File: config.mk
export PLATFORM = asap7
export DESIGN_NAME = alu_op_dispatcher_flat
export DESIGN_NICKNAME = d
export VERILOG_FILES = /design/src/rtl/alu_pkg.sv /design/src/rtl/alu_op_dispatcher_if.sv /design/src/rtl/result_mux.sv /design/src/rtl/alu_op_dispatcher.sv /design/src/flat_wrapper.sv
export SDC_FILE = /design/constraint.sdc
export NUM_CORES = 1
export LEC_CHECK = 0
export ABC_AREA = 1
export BUFFER_PORTS_ARGS = -buffer_cell BUFx2_ASAP7_75t_R
export CAP_MARGIN = 5
export CORE_AREA = 1 1 27.3 20.9
export CORNER = BC
export DETAILED_ROUTE_END_ITERATION = 16
export DIE_AREA = 0 0 28.3 21.9
export GPL_ROUTABILITY_DRIVEN = 0
export MAX_ROUTING_LAYER = M5
export PLACE_DENSITY = 0.84
export REMOVE_ABC_BUFFERS = 1
export SLEW_MARGIN = 10
export SYNTH_ARGS = -nofsm -noshare
export SYNTH_HDL_FRONTEND = slang
export SYNTH_SLANG_ARGS = --single-unit
File: constraint.sdc
# times in ps, capacitances in fF
create_clock -name clk -period 300 [get_ports clk]
set_clock_uncertainty 10 [all_clocks]
set_input_delay 30 -clock clk [delete_from_list [all_inputs] [get_ports clk]]
set_output_delay 30 -clock clk [all_outputs]
set_load 2 [all_outputs]
File: src/rtl/alu_pkg.sv
// Shared types and sizes for the arithmetic-unit dispatcher and the unit wrappers.
package alu_pkg;
  localparam int DATA_W    = 64;
  localparam int NUM_UNITS = 4;

  typedef enum logic [1:0] {
    OP_ADD = 2'd0,
    OP_SUB = 2'd1,
    OP_MUL = 2'd2,
    OP_DIV = 2'd3
  } op_e;

  typedef enum logic [2:0] {
    IDLE      = 3'd0,
    WAIT_FREE = 3'd1,
    ISSUE     = 3'd2,
    WAIT_ACK  = 3'd3,
    RESP      = 3'd4
  } disp_state_e;

  function automatic logic [NUM_UNITS-1:0] op_onehot(input op_e op);
    logic [NUM_UNITS-1:0] oh;
    oh     = '0;
    oh[op] = 1'b1;
    return oh;
  endfunction
endpackage

File: src/rtl/alu_op_dispatcher_if.sv
// Command, response and unit-side signals of the dispatcher.
// slave is the dispatcher's view; master is the host plus the four units.
interface alu_op_dispatcher_if;
  import alu_pkg::*;

  logic                        cmd_valid;
  logic                        cmd_ready;
  logic [1:0]                  cmd_op;
  logic [DATA_W-1:0]           cmd_a;
  logic [DATA_W-1:0]           cmd_b;
  logic [NUM_UNITS-1:0]        unit_start;
  logic [DATA_W-1:0]           unit_a;
  logic [DATA_W-1:0]           unit_b;
  logic [NUM_UNITS-1:0]        unit_working;
  logic [NUM_UNITS-1:0]        unit_ack;
  logic [NUM_UNITS*DATA_W-1:0] unit_result;
  logic                        rsp_valid;
  logic                        rsp_ready;
  logic [DATA_W-1:0]           rsp_result;
  logic [1:0]                  rsp_op;
  logic                        rsp_err;
  logic                        busy;

  modport master (
    output cmd_valid, cmd_op, cmd_a, cmd_b, unit_working, unit_ack, unit_result, rsp_ready,
    input  cmd_ready, unit_start, unit_a, unit_b, rsp_valid, rsp_result, rsp_op, rsp_err, busy
  );

  modport slave (
    input  cmd_valid, cmd_op, cmd_a, cmd_b, unit_working, unit_ack, unit_result, rsp_ready,
    output cmd_ready, unit_start, unit_a, unit_b, rsp_valid, rsp_result, rsp_op, rsp_err, busy
  );
endinterface

File: src/rtl/result_mux.sv
// Selects the 64-bit result slice of the unit addressed by op.
module result_mux
  import alu_pkg::*;
(
  input  op_e                         op,
  input  logic [NUM_UNITS*DATA_W-1:0] unit_result,
  output logic [DATA_W-1:0]           result
);

  // Slice select by op code.
  always_comb begin
    result = '0;
    case (op)
      OP_ADD:  result = unit_result[0*DATA_W +: DATA_W];
      OP_SUB:  result = unit_result[1*DATA_W +: DATA_W];
      OP_MUL:  result = unit_result[2*DATA_W +: DATA_W];
      OP_DIV:  result = unit_result[3*DATA_W +: DATA_W];
      default: result = '0;
    endcase
  end

endmodule

File: src/rtl/alu_op_dispatcher.sv
// Initiator for the arithmetic-unit start/working/ack protocol: one command in
// flight, busy-unit wait, hung-unit timeout, registered response.
module alu_op_dispatcher
  import alu_pkg::*;
#(
  parameter int TIMEOUT_CYCLES = 1024,
  parameter int CNT_W          = 16
) (
  input logic                clk,
  input logic                rst,
  alu_op_dispatcher_if.slave bus
);

  localparam logic [CNT_W-1:0] CNT_LAST = CNT_W'(TIMEOUT_CYCLES - 1);

  disp_state_e       state_r;
  disp_state_e       state_s;
  op_e               op_r;
  logic [DATA_W-1:0] a_r;
  logic [DATA_W-1:0] b_r;
  logic [DATA_W-1:0] unit_a_r;
  logic [DATA_W-1:0] unit_b_r;
  logic [DATA_W-1:0] rsp_result_r;
  logic [DATA_W-1:0] sel_result_s;
  logic [CNT_W-1:0]  cnt_r;
  logic              rsp_err_r;
  logic              ack_sel_s;
  logic              working_sel_s;
  logic              timeout_s;

  result_mux u_result_mux (
    .op          (op_r),
    .unit_result (bus.unit_result),
    .result      (sel_result_s)
  );

  // Only the selected unit's handshake bits are ever looked at.
  assign ack_sel_s     = bus.unit_ack[op_r];
  assign working_sel_s = bus.unit_working[op_r];
  assign timeout_s     = (cnt_r == CNT_LAST);

  assign bus.unit_a     = unit_a_r;
  assign bus.unit_b     = unit_b_r;
  assign bus.rsp_result = rsp_result_r;
  assign bus.rsp_err    = rsp_err_r;
  assign bus.rsp_op     = op_r;

  // State register.
  always_ff @(posedge clk) begin
    if (rst) begin
      state_r <= IDLE;
    end else begin
      state_r <= state_s;
    end
  end

  // Next-state logic; an ack beats both the timeout and the working flag.
  always_comb begin
    state_s = state_r;
    case (state_r)
      IDLE: begin
        if (bus.cmd_valid) state_s = WAIT_FREE;
        else               state_s = IDLE;
      end
      WAIT_FREE: begin
        if (timeout_s)          state_s = RESP;
        else if (working_sel_s) state_s = WAIT_FREE;
        else                    state_s = ISSUE;
      end
      ISSUE: begin
        if (ack_sel_s)          state_s = RESP;
        else if (timeout_s)     state_s = RESP;
        else if (working_sel_s) state_s = WAIT_ACK;
        else                    state_s = ISSUE;
      end
      WAIT_ACK: begin
        if (ack_sel_s)      state_s = RESP;
        else if (timeout_s) state_s = RESP;
        else                state_s = WAIT_ACK;
      end
      RESP: begin
        if (bus.rsp_ready) state_s = IDLE;
        else               state_s = RESP;
      end
      default: state_s = IDLE;
    endcase
  end

  // Handshake and start outputs, decoded from state only.
  always_comb begin
    bus.cmd_ready  = 1'b0;
    bus.rsp_valid  = 1'b0;
    bus.busy       = 1'b1;
    bus.unit_start = '0;
    case (state_r)
      IDLE: begin
        bus.cmd_ready = 1'b1;
        bus.busy      = 1'b0;
      end
      ISSUE:   bus.unit_start = op_onehot(op_r);
      RESP:    bus.rsp_valid  = 1'b1;
      default: bus.busy       = 1'b1;
    endcase
  end

  // Command latch, operand broadcast, timeout counter and result capture.
  always_ff @(posedge clk) begin
    if (rst) begin
      op_r         <= OP_ADD;
      a_r          <= '0;
      b_r          <= '0;
      unit_a_r     <= '0;
      unit_b_r     <= '0;
      cnt_r        <= '0;
      rsp_result_r <= '0;
      rsp_err_r    <= 1'b0;
    end else begin
      case (state_r)
        IDLE: begin
          if (bus.cmd_valid) begin
            op_r  <= op_e'(bus.cmd_op);
            a_r   <= bus.cmd_a;
            b_r   <= bus.cmd_b;
            cnt_r <= '0;
          end
        end
        WAIT_FREE: begin
          cnt_r <= cnt_r + CNT_W'(1);
          if (timeout_s) begin
            rsp_result_r <= '0;
            rsp_err_r    <= 1'b1;
          end else if (!working_sel_s) begin
            // Operands appear on the unit bus together with start.
            unit_a_r <= a_r;
            unit_b_r <= b_r;
          end
        end
        ISSUE, WAIT_ACK: begin
          cnt_r <= cnt_r + CNT_W'(1);
          if (ack_sel_s) begin
            rsp_result_r <= sel_result_s;
            rsp_err_r    <= 1'b0;
          end else if (timeout_s) begin
            rsp_result_r <= '0;
            rsp_err_r    <= 1'b1;
          end
        end
        default: begin
          cnt_r <= cnt_r;
        end
      endcase
    end
  end

endmodule

File: src/flat_wrapper.sv
// flat-port wrapper written by rule: the top's interface ports become plain ports
module alu_op_dispatcher_flat import alu_pkg::*;
#(
  parameter int TIMEOUT_CYCLES = 1024,
  parameter int CNT_W          = 16
)
  (clk, rst, bus_cmd_valid, bus_cmd_op, bus_cmd_a, bus_cmd_b, bus_unit_working, bus_unit_ack, bus_unit_result, bus_rsp_ready, bus_cmd_ready, bus_unit_start, bus_unit_a, bus_unit_b, bus_rsp_valid, bus_rsp_result, bus_rsp_op, bus_rsp_err, bus_busy);
  alu_op_dispatcher_if bus_i ();
  input logic clk;
  input logic rst;
  input wire logic [$bits(bus_i.cmd_valid)-1:0] bus_cmd_valid;
  input wire logic [$bits(bus_i.cmd_op)-1:0] bus_cmd_op;
  input wire logic [$bits(bus_i.cmd_a)-1:0] bus_cmd_a;
  input wire logic [$bits(bus_i.cmd_b)-1:0] bus_cmd_b;
  input wire logic [$bits(bus_i.unit_working)-1:0] bus_unit_working;
  input wire logic [$bits(bus_i.unit_ack)-1:0] bus_unit_ack;
  input wire logic [$bits(bus_i.unit_result)-1:0] bus_unit_result;
  input wire logic [$bits(bus_i.rsp_ready)-1:0] bus_rsp_ready;
  output wire logic [$bits(bus_i.cmd_ready)-1:0] bus_cmd_ready;
  output wire logic [$bits(bus_i.unit_start)-1:0] bus_unit_start;
  output wire logic [$bits(bus_i.unit_a)-1:0] bus_unit_a;
  output wire logic [$bits(bus_i.unit_b)-1:0] bus_unit_b;
  output wire logic [$bits(bus_i.rsp_valid)-1:0] bus_rsp_valid;
  output wire logic [$bits(bus_i.rsp_result)-1:0] bus_rsp_result;
  output wire logic [$bits(bus_i.rsp_op)-1:0] bus_rsp_op;
  output wire logic [$bits(bus_i.rsp_err)-1:0] bus_rsp_err;
  output wire logic [$bits(bus_i.busy)-1:0] bus_busy;
  assign bus_i.cmd_valid = bus_cmd_valid;
  assign bus_i.cmd_op = bus_cmd_op;
  assign bus_i.cmd_a = bus_cmd_a;
  assign bus_i.cmd_b = bus_cmd_b;
  assign bus_i.unit_working = bus_unit_working;
  assign bus_i.unit_ack = bus_unit_ack;
  assign bus_i.unit_result = bus_unit_result;
  assign bus_i.rsp_ready = bus_rsp_ready;
  assign bus_cmd_ready = bus_i.cmd_ready;
  assign bus_unit_start = bus_i.unit_start;
  assign bus_unit_a = bus_i.unit_a;
  assign bus_unit_b = bus_i.unit_b;
  assign bus_rsp_valid = bus_i.rsp_valid;
  assign bus_rsp_result = bus_i.rsp_result;
  assign bus_rsp_op = bus_i.rsp_op;
  assign bus_rsp_err = bus_i.rsp_err;
  assign bus_busy = bus_i.busy;
  alu_op_dispatcher #(.TIMEOUT_CYCLES(TIMEOUT_CYCLES), .CNT_W(CNT_W)) u_core (.clk(clk), .rst(rst), .bus(bus_i));
endmodule
== After elaboration in Yosys (flattened, before gate mapping) ==
Cells that the tools add are included.
Word-level totals
  register bits: 342
  input port bits: 398
  output and inout port bits: 202
  word-level logic and storage cells: 62
Cells by class
  add/sub/neg operators: 1
  order comparisons: 2
  equality and inequality tests: 9
  muxes and demuxes: 29
  bitwise logic cells: 2
  reduce and logical (&&, ||, !) cells: 10
Operators with widths (count)
  64-bit one-hot mux with 4 select lines: 1
  64-bit two-way mux: 2
  64-bit one-hot mux with 2 select lines: 1
  16-bit one-hot mux with 2 select lines: 1
  3-bit two-way mux: 6
  16-bit by 1-bit adder with 16-bit output (second input constant): 1
  16-bit by 10-bit equality test with 1-bit output (second input constant): 1
  16-bit two-way mux: 1
  3-bit one-hot mux with 5 select lines: 1
  1-bit two-way mux: 10
  3-bit by 2-bit equality test with 1-bit output (second input constant): 2
  1-bit binary-select mux with 2-bit select: 2
  2-bit equality test (second input constant): 2
  4-bit two-way mux: 1
  2-bit AND reduction: 2
  2-bit nonzero test: 2
  3-bit by 1-bit equality test with 1-bit output (second input constant): 1
  3-bit equality test (second input constant): 1
  3-bit logical NOT: 1
  2-bit by 3-bit less-than comparator with 1-bit output (second input constant): 1
  3-bit AND reduction: 1
  3-bit OR reduction: 1
  1-bit demux with 2-bit select: 1
  2-bit by 1-bit equality test with 1-bit output (second input constant): 1
  8 further kinds: 9

== Longest topological paths before layout ==
Gate-level depths: netlist of run 1.
  depth in word-level cells: 6
  depth in mapped cells: 12
  depth with buffers taken out: 8

== Cells and area by module ==
Synthesis of run 1 repeated with hierarchy kept, for this count alone.
Second synthesis, totals
  cell total of the unflattened synthesis: 2594
  area, all modules: 291.236 sq um
By module, submodules not included
  alu_op_dispatcher: instances 1, cells an instance 1908, area each 233.615 sq um, sequential area each 99.727 sq um
  result_mux: instances 1, cells an instance 686, area each 57.620 sq um, sequential area each 0.000 sq um

== Worst setup path before layout of run 1 ==
Ideal clock, no wire load.
  path type: register to register
  start: reg u_core.cnt_r[0]
  end: reg u_core.rsp_result_r[29], in the netlist u_core.bus.rsp_result[29]
  setup time: 15.3 ps
  data arrival time: 194.2 ps
  data required time: 274.7 ps
  path slack: 80.5 ps
  cell stages (with the launch flop): 10
  path buffers: 1
  period minus slack after synthesis: 219.5 ps
  cell sequence: DFFHQNx1 NOR2x2 NAND3x2 NOR2x2 NAND2x2 NOR2x1 NAND2x1 INVx2 BUFx6f NOR2x2
On the way
  cells in the longest elaborated chain, start to end: 4
RTL lines
  start: declaration: line alu_op_dispatcher.sv:25  | logic [CNT_W-1:0] cnt_r;
  start signal: assignment: line alu_op_dispatcher.sv:128  | cnt_r <= cnt_r + CNT_W'(1);
  start signal: assignment: line alu_op_dispatcher.sv:139  | cnt_r <= cnt_r + CNT_W'(1);
  start signal: assignment: line alu_op_dispatcher.sv:149  | cnt_r <= cnt_r;
  16-bit by 10-bit equality test with 1-bit output (*): line alu_op_dispatcher.sv:40  | assign timeout_s = (cnt_r == CNT_LAST);
  64-bit two-way mux (*)
  64-bit two-way mux
  64-bit one-hot mux with 2 select lines (*)
  end signal: assignment: line alu_op_dispatcher.sv:141  | rsp_result_r <= sel_result_s;
  end: declaration: line alu_op_dispatcher.sv:23  | logic [DATA_W-1:0] rsp_result_r;
Every way passes the cells marked *; elsewhere a longest branch is shown, timed or not.
A chain may end at the register's enable or synchronous reset.

== Worst setup path after layout of run 1 ==
  start: reg u_core.op_r[0], in the netlist u_core.bus.rsp_op[0]
  end: reg u_core.rsp_result_r[10], in the netlist u_core.bus.rsp_result[10]
On the way
  cells in the longest elaborated chain, start to end: 4
  elaborated cells on any way between the ends: 9
  those cells by class: 3 x eq/ne; 5 x mux; 1 x reduce/logical
RTL lines
  start: declaration: line alu_op_dispatcher.sv:18  | op_e op_r;
  start signal: assignment: line alu_op_dispatcher.sv:121  | op_r <= op_e'(bus.cmd_op);
  2-bit equality test, or another cell as far along: line result_mux.sv:13  | case (op)
  64-bit one-hot mux with 4 select lines / 1-bit two-way mux (equally long branches): line result_mux.sv:13, alu_op_dispatcher.sv:38
  64-bit two-way mux (*): line alu_op_dispatcher.sv:140  | if (ack_sel_s) begin
  64-bit one-hot mux with 2 select lines (*): line alu_op_dispatcher.sv:118  | case (state_r)
Every way passes the cells marked *; elsewhere a longest branch is shown, timed or not. The select of a mux whose other input is x is not followed.

==> results of run 1 <==
cells in the mapped netlist (all sizes together):
library cell | number | share of area [%]
INV | 514 | 8.2
DFFHQN | 342 | 36
OA21 | 264 | 9.8
NOR2 | 229 | 8.4
OAI21 | 183 | 7.7
NAND2 | 177 | 5.7
BUF | 158 | 5.2
AND2 | 141 | 4.5
AOI21 | 82 | 3.5
OAI22 | 80 | 4.2
AO21 | 54 | 1.7
NAND3 | 50 | 2.9
AND3 | 23 | 0.73
NOR3 | 17 | 0.99
OA211 | 3 | 0.13
AND4 | 2 | 0.074
OR2 | 2 | 0.063
OR4 | 2 | 0.074
OR3 | 1 | 0.032
registers in the layout, summed over array words and instances, names as in the netlist:
name / count
u_core.a_r: 64
u_core.b_r: 64
u_core.bus.rsp_err: 1
u_core.bus.rsp_op: 2
u_core.bus.rsp_result: 64
u_core.bus.unit_a: 64
u_core.bus.unit_b: 64
u_core.cnt_r: 16
u_core.state_r: 3
layer usage:
layer / global-route usage, % / up-vias
M1: - / 9610
M2: 30.7 / 13083
M3: 32.7 / 2048
M4: 3.83 / 596
M5: 5.56 / 0
M6: - / 0
M7: - / -
critical path, delay by kind of cell, from the launching register on:
family,cells,cell delay [ps]
buffers and inverters,4,93
AO/OA/AOI/OAI,3,48
AND/OR/NAND/NOR,3,47
flip-flops,1,54
logic make-up after synthesis:
kind of cell | count (synthesis) | synth area share [%]
buffers and inverters | 672 | 13.4
AO/OA/AOI/OAI | 666 | 27.0
AND/OR/NAND/NOR | 644 | 23.5
flip-flops | 342 | 36.1
report_power, final:
group / leakage, nW / internal, mW / total [mW] / switching [mW]
registers: 55.8 / 2.03 / 2.13 / 0.0992
logic: 170 / 1.02 / 2.10 / 1.07
clock network: 7.09 / 0.640 / 1.27 / 0.632
total: 233 / 3.69 / 5.49 / 1.80
how the worst max path moves through the flow:
stage | startpoint | to | slack, ps | cells past startpoint
after global routing | u_core.bus.rsp_op[0] | u_core.bus.rsp_result[53] | -3 | 11
after detailed placement | u_core.bus.rsp_op[0] | u_core.bus.unit_a[30] | 31 | 8
after global placement | u_core.bus.rsp_op[0] | u_core.bus.unit_b[28] | 37 | 8
after floorplan | u_core.bus.rsp_op[1] | u_core.bus.rsp_result[26] | -712 | 7
after CTS | u_core.bus.rsp_op[0] | u_core.bus.rsp_result[52] | 5 | 11
final | u_core.bus.rsp_op[0] | u_core.bus.rsp_result[10] | -2 | 10
cell type report:
cell class              instances  area [um^2]  area share [%]
clock buffers                  23         6.59            1.75
clock inverters                 7        0.889           0.236
inverters                     514         22.7            6.01
multi-input cells            1310          140            37.0
flip-flops and latches        342         99.8            26.4
well taps                     183         5.34            1.41
repair buffers               1366          102            27.1
through the flow:
| stage | std cells | power [mW] | instance area, um^2 | hold slack [ps] | TNS, ps |
|---|---|---|---|---|---|
| after global routing | 3745 | 5.60 | 377 | -1.57 | -13.4 |
| after CTS | 3654 | 5.40 | 370 | -10.9 | 0 |
| after global placement | 3010 | 3.88 | 318 | 30.7 | 0 |
| after floorplan | 2166 | 4.00 | 262 | 14.7 | -190425 |
| after detailed placement | 3010 | 3.90 | 318 | 30.9 | 0 |
| final | 3745 | 5.49 | 377 | -0.103 | -3.72 |
timing repair:
action	4_1_cts	5_1_grt
pin swaps	1	1
setup endpoints to repair	1	16
setup buffers	1	3
endpoints found under the hold margin	202	74
hold buffers	613	88
gates resized for setup	0	1
==> flow_metrics.tcl, run 1 <==
set metrics [dict create \
    fmax_ghz 3.31 \
    pin_count 600 \
    grt_max_degree 93 \
    grt.total_usage_pct 19.5 \
    max_stage_delay_ps 54 \
    maxUsedRoutingLayer "M5" \
    reg2reg_slack_ps -2 \
    root_buffer "BUFx8" \
    area_delta_synth_final_pct 36.5 \
    ys_ff_latch 342 \
    first_iter_violations 389 \
    grt_pass1_wl_um 12200 \
    num_rows 73 \
    holdCritStartpoint "bus_cmd_b[43]" \
    route.detailed.drc 0 \
    setup_viol 3 \
    setup_ws_ps -2.07 \
    clkTransAtPathRegs_ps 22 \
    worstPathCellList "BUFx6f, NAND2x2, BUFx6f, OAI22x1, NOR2x1, BUFx2, NAND2x1, BUFx2, OAI21x1, AOI21x1" \
    hold_viol 2 \
    final_common_cell "BUFx2" \
    diodes 0 \
    cts_tree "done" \
    clk_latency_ps 69 \
    layout_common_cells "1302 x BUFx2, 506 x INVx1, 340 x DFFHQNx1" \
    cts_sinks 342 \
    wl_m4_um 973 \
    cts-buffers-inserted 17 \
    fin_nets 3949 \
    synth_cell_types 29 \
    cp.required_ps 341 \
    yosysSeqAreaShare_pct 36.1 \
    wl_per_cell_um 2.23 \
    relSlewSlack_pct 43.8 \
    drt-vias-per-instance 6.77 \
    worstReg2RegStart "u_core.bus.rsp_op[0]" \
    n_fill_cell 1900 \
    grt_pass1_vias 24251 \
    htree_num_levels 1 \
    ant_nets 0 \
    cp-start-kind "flop" \
    reg2reg_depth 10 \
    wl_m3_um 4260 \
    slew_viol_final 0 \
    status "finished, violations left" \
    max_cap_violations 0 \
    critPathCaptureType "flop" \
    hp-class "in2reg" \
    yosysWarnings 1 \
    fp.dieArea_um2 620 \
    p_leak_nw 233 \
    dpl_worst_slack_ps 31.2 \
    drive_gt1_share_pct 52.8 \
    io_buffer_count 599 \
    netlist_area_um2 276 \
    fin_util_pct 72.9 \
    cp_slowest_cell "DFFHQNx2" \
    overflow 0 \
    first_pass_iters 6 \
    vias 25337 \
    worstMarginPinSlew_ps 180 \
    holdPathStages 5 \
    cp.arrival_ps 344 \
    wirelength_um 8350 \
    wl_m2_um 2520 \
    coreArea_um2 517 \
    start_util_pct 53.4 \
    cellPowerDensity_mw_per_mm2 14600 \
    die_x_um 28.3 \
    cts_buffer_depth 3 \
    holdPathEnd "u_core.b_r[43]" \
    violations "negative hold slack, negative setup slack" \
    die_h_um 21.9 \
    r2r-end "u_core.bus.rsp_result[10]" \
    path_max_fanout 38 \
    finalCritPeriodShare_pct 101 \
    period_needed_ps 302 \
    avgSynthCellArea_um2 0.119 \
    dp_hpwl_um 5290 \
    vdd_ir_drop_max_uv 10300 \
    syn-instance-count 2324 \
    critPathKind "reg2reg" \
    holdWs_ps -0.103 \
]
(Power assumes the default switching activity.)
==> run 2: changes to the inputs <==
--- a/config.mk
+++ b/config.mk
@@ -8,10 +8,10 @@
 export ABC_AREA = 1
 export BUFFER_PORTS_ARGS = -buffer_cell BUFx2_ASAP7_75t_R
 export CAP_MARGIN = 5
-export CORE_AREA = 1 1 27.3 20.9
+export CORE_AREA = 1 1 22.7 25.1
 export CORNER = BC
 export DETAILED_ROUTE_END_ITERATION = 16
-export DIE_AREA = 0 0 28.3 21.9
+export DIE_AREA = 0 0 23.7 26.1
 export GPL_ROUTABILITY_DRIVEN = 0
 export MAX_ROUTING_LAYER = M5
 export PLACE_DENSITY = 0.84
==> run 2 against run 1 <==
Compared with the run above: the flow still finishes with violations (negative hold slack, negative setup slack); global-route usage increased by 0.78 points; fmax decreased by 7.5%; highest routed layer unchanged; final cell count decreased by 0.35%; critical path type unchanged; setup slack got worse by 25 ps; routed wire length increased by 9.1%; non-clock buffer count decreased by 6.
==> flow_metrics.tcl, run 2 (synthesis gave the netlist of run 1 again) <==
set metrics [dict create \
    status "finished, violations left" \
    violations "negative hold slack, negative setup slack" \
    worstReg2RegStart "u_core.bus.rsp_op[0]" \
    critPathKind "reg2reg" \
    wl_m4_um 1460 \
    route.detailed.drc 0 \
    worstMarginPinSlew_ps 153 \
    holdPathStages 5 \
    cts-buffers-inserted 18 \
    coreArea_um2 514 \
    hold_viol 2 \
    cp-start-kind "flop" \
    slew_viol_final 0 \
    instances_no_fill 3732 \
    dp_hpwl_um 5180 \
    cts_buffer_depth 3 \
    multi_input_area_um2 140 \
    dpl_worst_slack_ps 27.3 \
    io_buffer_count 599 \
    r2r-end "u_core.bus.rsp_result[19]" \
    hp-class "in2reg" \
    grt.total_usage_pct 20.3 \
    area_delta_synth_final_pct 36.6 \
    setup_ws_ps -26.7 \
    die_h_um 26.1 \
    cts_sinks 342 \
    root_buffer "BUFx8" \
    cellPowerDensity_mw_per_mm2 14700 \
    fmax_ghz 3.06 \
    n_fill_cell 1648 \
    htree_num_levels 1 \
    regArea_um2 99.8 \
    max_cap_violations 0 \
    first_pass_iters 4 \
    diodes 0 \
    clkTransAtPathRegs_ps 23 \
    setup_tns_ps -788 \
    rsz0062_at_grt "true" \
    overflow 0 \
    grt_max_degree 69 \
    relSlewSlack_pct 52.3 \
    grt_pass1_vias 24073 \
    wl_m2_um 2630 \
    placed_cells 3002 \
    p_leak_nw 234 \
    fin_util_pct 73.3 \
    grt_pass1_wl_um 12700 \
    holdWs_ps -0.230 \
    wl_per_cell_um 2.44 \
    reg2reg_depth 12 \
    holdCritStartpoint "bus_cmd_a[62]" \
    cts_tree "done" \
    first_iter_violations 460 \
    drive_gt1_share_pct 52.7 \
    setup_viol 58 \
    period_needed_ps 327 \
    critPathCaptureType "flop" \
    fin_nets 3944 \
    drt-vias-per-instance 6.96 \
    vdd_ir_drop_max_uv 7210 \
    die_x_um 23.7 \
    wl_m3_um 4580 \
    final_common_cell "BUFx2" \
    reg2reg_slack_ps -27 \
    layout_common_cells "1296 x BUFx2, 506 x INVx1, 340 x DFFHQNx1" \
    cp.arrival_ps 368 \
    cp.required_ps 341 \
    wirelength_um 9110 \
    pin_count 600 \
    holdPathEnd "u_core.a_r[62]" \
    path_max_fanout 42 \
    ant_nets 0 \
    finalCritPeriodShare_pct 109 \
    clk_latency_ps 68 \
    vias 25991 \
    fp.dieArea_um2 619 \
    num_rows 88 \
    start_util_pct 53.7 \
]
==> run 2: cell types whose count changed in the layout (fill, tap and decap cells not counted), sizes merged <==
cell and change:
INV -2, BUF -4
==> run 2: power by group <==
part	switching (mW)	internal, mW
combinational	1.11	1.04
clock	0.623	0.649
sequential	0.104	2.03
==> run 2: cell type report <==
cell class,instances,share of cell area [%]
Inverter,514,6.02
Sequential cell,342,26.4
Timing Repair Buffer,1360,27.2
Multi-Input combinational cell,1310,37.0
Clock buffer,25,1.81
Tap cell,176,1.36
Clock inverter,5,0.170
==> run 2: how the worst max path moves through the flow <==
stage	endpoint	startpoint	slack (ps)	cells past startpoint
after detailed placement	u_core.bus.rsp_result[28]	u_core.bus.rsp_op[0]	27	9
after CTS	bus_unit_start[3]	u_core.bus.rsp_op[0]	3	5
after floorplan	u_core.bus.rsp_result[26]	u_core.bus.rsp_op[1]	-712	7
after global routing	u_core.bus.rsp_result[19]	u_core.bus.rsp_op[0]	-11	12
final	u_core.bus.rsp_result[19]	u_core.bus.rsp_op[0]	-27	12
after global placement	u_core.bus.rsp_result[35]	u_core.bus.rsp_op[0]	30	9
==> run 2: worst max-delay path, cell delays in order (launching register included) <==
cell	delay, ps
DFFHQNx2	56
BUFx12f	22
NOR2x2	30
INVx5	19
BUFx6f	22
OAI22x1	11
BUFx2	17
NOR2x1	8
BUFx2	16
NAND2x1	8
BUFx2	17
OAI21x1	8
AOI21x1	12
==> run 2: through the flow <==
stage	total power, mW	instance area, um^2	hold WS, ps
2_1_floorplan	4.00	262	14.7
3_3_place_gp	3.89	319	30.6
3_5_place_dp	3.91	319	30.9
4_1_cts	5.40	370	-6.86
5_1_grt	5.65	377	-1.06
6_report	5.55	377	-0.230
==> run 2: repair_timing <==
| item | CTS | global route |
|---|---|---|
| setup endpoints to repair | 3 | 36 |
| hold buffers | 608 | 87 |
| pin swaps | 0 | 2 |
| hold endpoints to repair | 199 | 72 |
| setup buffers | 0 | 5 |
| gates resized for setup | 3 | 8 |
==> run 2: metal layers <==
metal | up-vias | global-route usage [%] | share of wire [%]
M2 | 13498 | 32.2 | 29
M3 | 2497 | 33.3 | 50
M7 | - | - | 0
M5 | 0 | 3.96 | 4.9
M6 | 0 | - | 0
M4 | 397 | 6.30 | 16
M1 | 9599 | - | -
==> run 3: changes to the inputs <==
--- a/config.mk
+++ b/config.mk
@@ -8,12 +8,12 @@
 export ABC_AREA = 1
 export BUFFER_PORTS_ARGS = -buffer_cell BUFx2_ASAP7_75t_R
 export CAP_MARGIN = 5
-export CORE_AREA = 1 1 22.7 25.1
+export CORE_AREA = 1.2 1.2 22.9 25.3
 export CORNER = BC
+export CTS_CLUSTER_DIAMETER = 30
 export DETAILED_ROUTE_END_ITERATION = 16
-export DIE_AREA = 0 0 23.7 26.1
+export DIE_AREA = 0 0 24.1 26.5
 export GPL_ROUTABILITY_DRIVEN = 0
-export MAX_ROUTING_LAYER = M5
 export PLACE_DENSITY = 0.84
 export REMOVE_ABC_BUFFERS = 1
 export SLEW_MARGIN = 10
==> run 3 against run 2 <==
Compared with the run above: the flow finishes with violations (negative hold slack); total power is 0.65% higher; largest power group unchanged; routed wire length is 2.8% higher; critical endpoint is now u_core.bus.rsp_result[0]; flip-flop and latch count stayed put; final cell count is 0.11% lower; fmax is 12% higher; die area is 3.2% higher; non-clock buffer count is 5 lower; register-to-register slack better by 34 ps; first-iteration DRC count is 7.4% lower; global-route usage is 4.7 points lower; setup slack better by 34 ps; sequential share of layout area hardly changed.
==> flow_metrics.tcl, run 3 (synthesis gave the netlist of run 1 again) <==
set metrics [dict create \
    max_cap_violations 0 \
    grt_pass1_wl_um 13200 \
    rsz0062_at_grt "false" \
    fp.dieArea_um2 639 \
    first_pass_iters 4 \
    route.detailed.drc 0 \
    cts_tree "done" \
    violations "negative hold slack" \
    root_buffer "BUFx8" \
    cts-buffers-inserted 18 \
    drive_gt1_share_pct 52.7 \
    die_h_um 26.5 \
    cp_common_cell "BUFx2" \
    crit_family "buffers and inverters" \
    n_fill_cell 1654 \
    critPathCaptureType "flop" \
    coreArea_um2 514 \
    reg2reg_depth 13 \
    io_buffer_count 599 \
    cp_num_buf_inv 7 \
    wl_per_cell_um 2.51 \
    cellPowerDensity_mw_per_mm2 14800 \
    hp-class "in2reg" \
    fin_nets 3939 \
    p_leak_nw 234 \
    hold_viol 1 \
    cts_sinks 342 \
    cp_slowest_cell "DFFHQNx2" \
    holdCritStartpoint "bus_cmd_b[12]" \
    crit_cells 13 \
    reg2reg_slack_ps 8 \
    grt_pass1_vias 24227 \
    fmax_ghz 3.42 \
    htree_num_levels 1 \
    grt.total_usage_pct 15.7 \
    holdWs_ps -0.681 \
    path_max_fanout 22 \
    place_area_um2 319 \
    r2r-end "u_core.bus.rsp_result[0]" \
    setup_tns_ps 0 \
    layout_common_cells "1279 x BUFx2, 506 x INVx1, 340 x DFFHQNx1" \
    max_stage_delay_ps 48 \
    start_util_pct 53.7 \
    num_rows 88 \
    holdPathEnd "u_core.b_r[12]" \
    clk_latency_ps 69 \
    worstPathCellList "BUFx6f, BUFx16f, NAND2x2, BUFx3, BUFx10, OAI22x1, BUFx2, NOR2x1, BUFx2, NAND2x1, BUFx2, OAI21x1, AOI21x1" \
    cts_buffer_depth 3 \
    drt-vias-per-instance 7.08 \
    multi_input_area_um2 140 \
    slew_viol_final 0 \
    wirelength_um 9360 \
    period_needed_ps 292 \
    relSlewSlack_pct 49.7 \
    finalCritPeriodShare_pct 97.5 \
    final_common_cell "BUFx2" \
    setup_viol 0 \
    holdPathStages 5 \
    ant_nets 0 \
    die_x_um 24.1 \
    worstMarginPinSlew_ps 161 \
    worstReg2RegStart "u_core.bus.rsp_op[0]" \
    diodes 0 \
    fin_util_pct 73.3 \
    area_delta_synth_final_pct 36.4 \
    critPathKind "reg2reg" \
    regArea_um2 99.8 \
    fin_area_um2 377 \
    power_mw 5.59 \
    overflow 0 \
    vias 26380 \
    grt_max_degree 58 \
    first_iter_violations 426 \
    pin_count 600 \
    status "finished, violations left" \
    cp.arrival_ps 336 \
    dp_hpwl_um 5350 \
    cp.required_ps 344 \
    clkTransAtPathRegs_ps 18 \
    vdd_ir_drop_max_uv 6360 \
    cp-start-kind "flop" \
]
## run 3: cell count changes in the layout (fill, tap and decap cells not counted), moves of 2 or more
| cell | change |
|---|---|
| BUFx2 | -17 |
| BUFx3 | +9 |
| BUFx6f | +5 |
| BUFx24 | -2 |
| INVx6 | +2 |
## run 3: layout make-up
class	count	area share [%]
Multi-Input combinational cell	1310	37.1
Clock inverter	5	0.135
Clock buffer	26	1.86
Tap cell	176	1.36
Sequential cell	342	26.5
Timing Repair Buffer	1355	27.1
Inverter	514	6.02
## run 3: routing by layer
metal | part of all wire (%) | up-vias | global-route usage [%] | routed length [um]
M1 | - | 9590 | - | -
M2 | 29 | 13590 | 33.0 | 2750
M3 | 50 | 2760 | 33.2 | 4670
M4 | 16 | 434 | 5.72 | 1470
M5 | 5.0 | 6 | 4.13 | 467
M6 | 0.011 | 0 | 0 | 1
M7 | 0 | - | 0 | 0
## run 3: metrics by stage
stage / hold WS [ps] / cells / worst slack (ps)
5_1_grt: -2.84 / 3728 / 13.1
3_5_place_dp: 31.8 / 3011 / 34.3
6_report: -0.681 / 3728 / 7.63
4_1_cts: -4.83 / 3651 / 5.22
3_3_place_gp: 30.4 / 3011 / 39.4
2_1_floorplan: 14.7 / 2166 / -712
## run 3: power breakdown
part / switching (mW) / total [mW] / internal, mW / leakage (nW)
Combinational: 1.11 / 2.15 / 1.04 / 171
Sequential: 0.105 / 2.13 / 2.03 / 55.8
Clock: 0.638 / 1.31 / 0.668 / 7.34
## run 3: worst max-delay path by stage
stage / startpoint / to / slack [ps]
2_1_floorplan: u_core.bus.rsp_op[1] / u_core.bus.rsp_result[26] / -712
3_3_place_gp: u_core.bus.rsp_op[0] / u_core.bus.rsp_result[28] / 39
3_5_place_dp: u_core.bus.rsp_op[0] / u_core.bus.rsp_result[27] / 34
4_1_cts: u_core.bus.rsp_op[0] / bus_unit_start[0] / 5
5_1_grt: u_core.bus.rsp_op[0] / u_core.bus.rsp_result[49] / 13
6_report: u_core.bus.rsp_op[0] / u_core.bus.rsp_result[0] / 8
## run 3: worst reg2reg max path, stage by stage, from the launching register on
cell and delay, ps:
DFFHQNx2 48, BUFx6f 18, BUFx16f 16, NAND2x2 30
BUFx3 19, BUFx10 22, OAI22x1 28, BUFx2 18
NOR2x1 8, BUFx2 17, NAND2x1 7, BUFx2 17
OAI21x1 8, AOI21x1 11
## run 3: timing repair
| action | in CTS | in global routing |
|---|---|---|
| cloned | 0 | 1 |
| endpoints found under the setup margin | 2 | 40 |
| pin swaps | 0 | 2 |
| endpoints found under the hold margin | 200 | 61 |
| hold buffers | 609 | 71 |
| setup buffers | 0 | 5 |
| gates resized for setup | 3 | 7 |
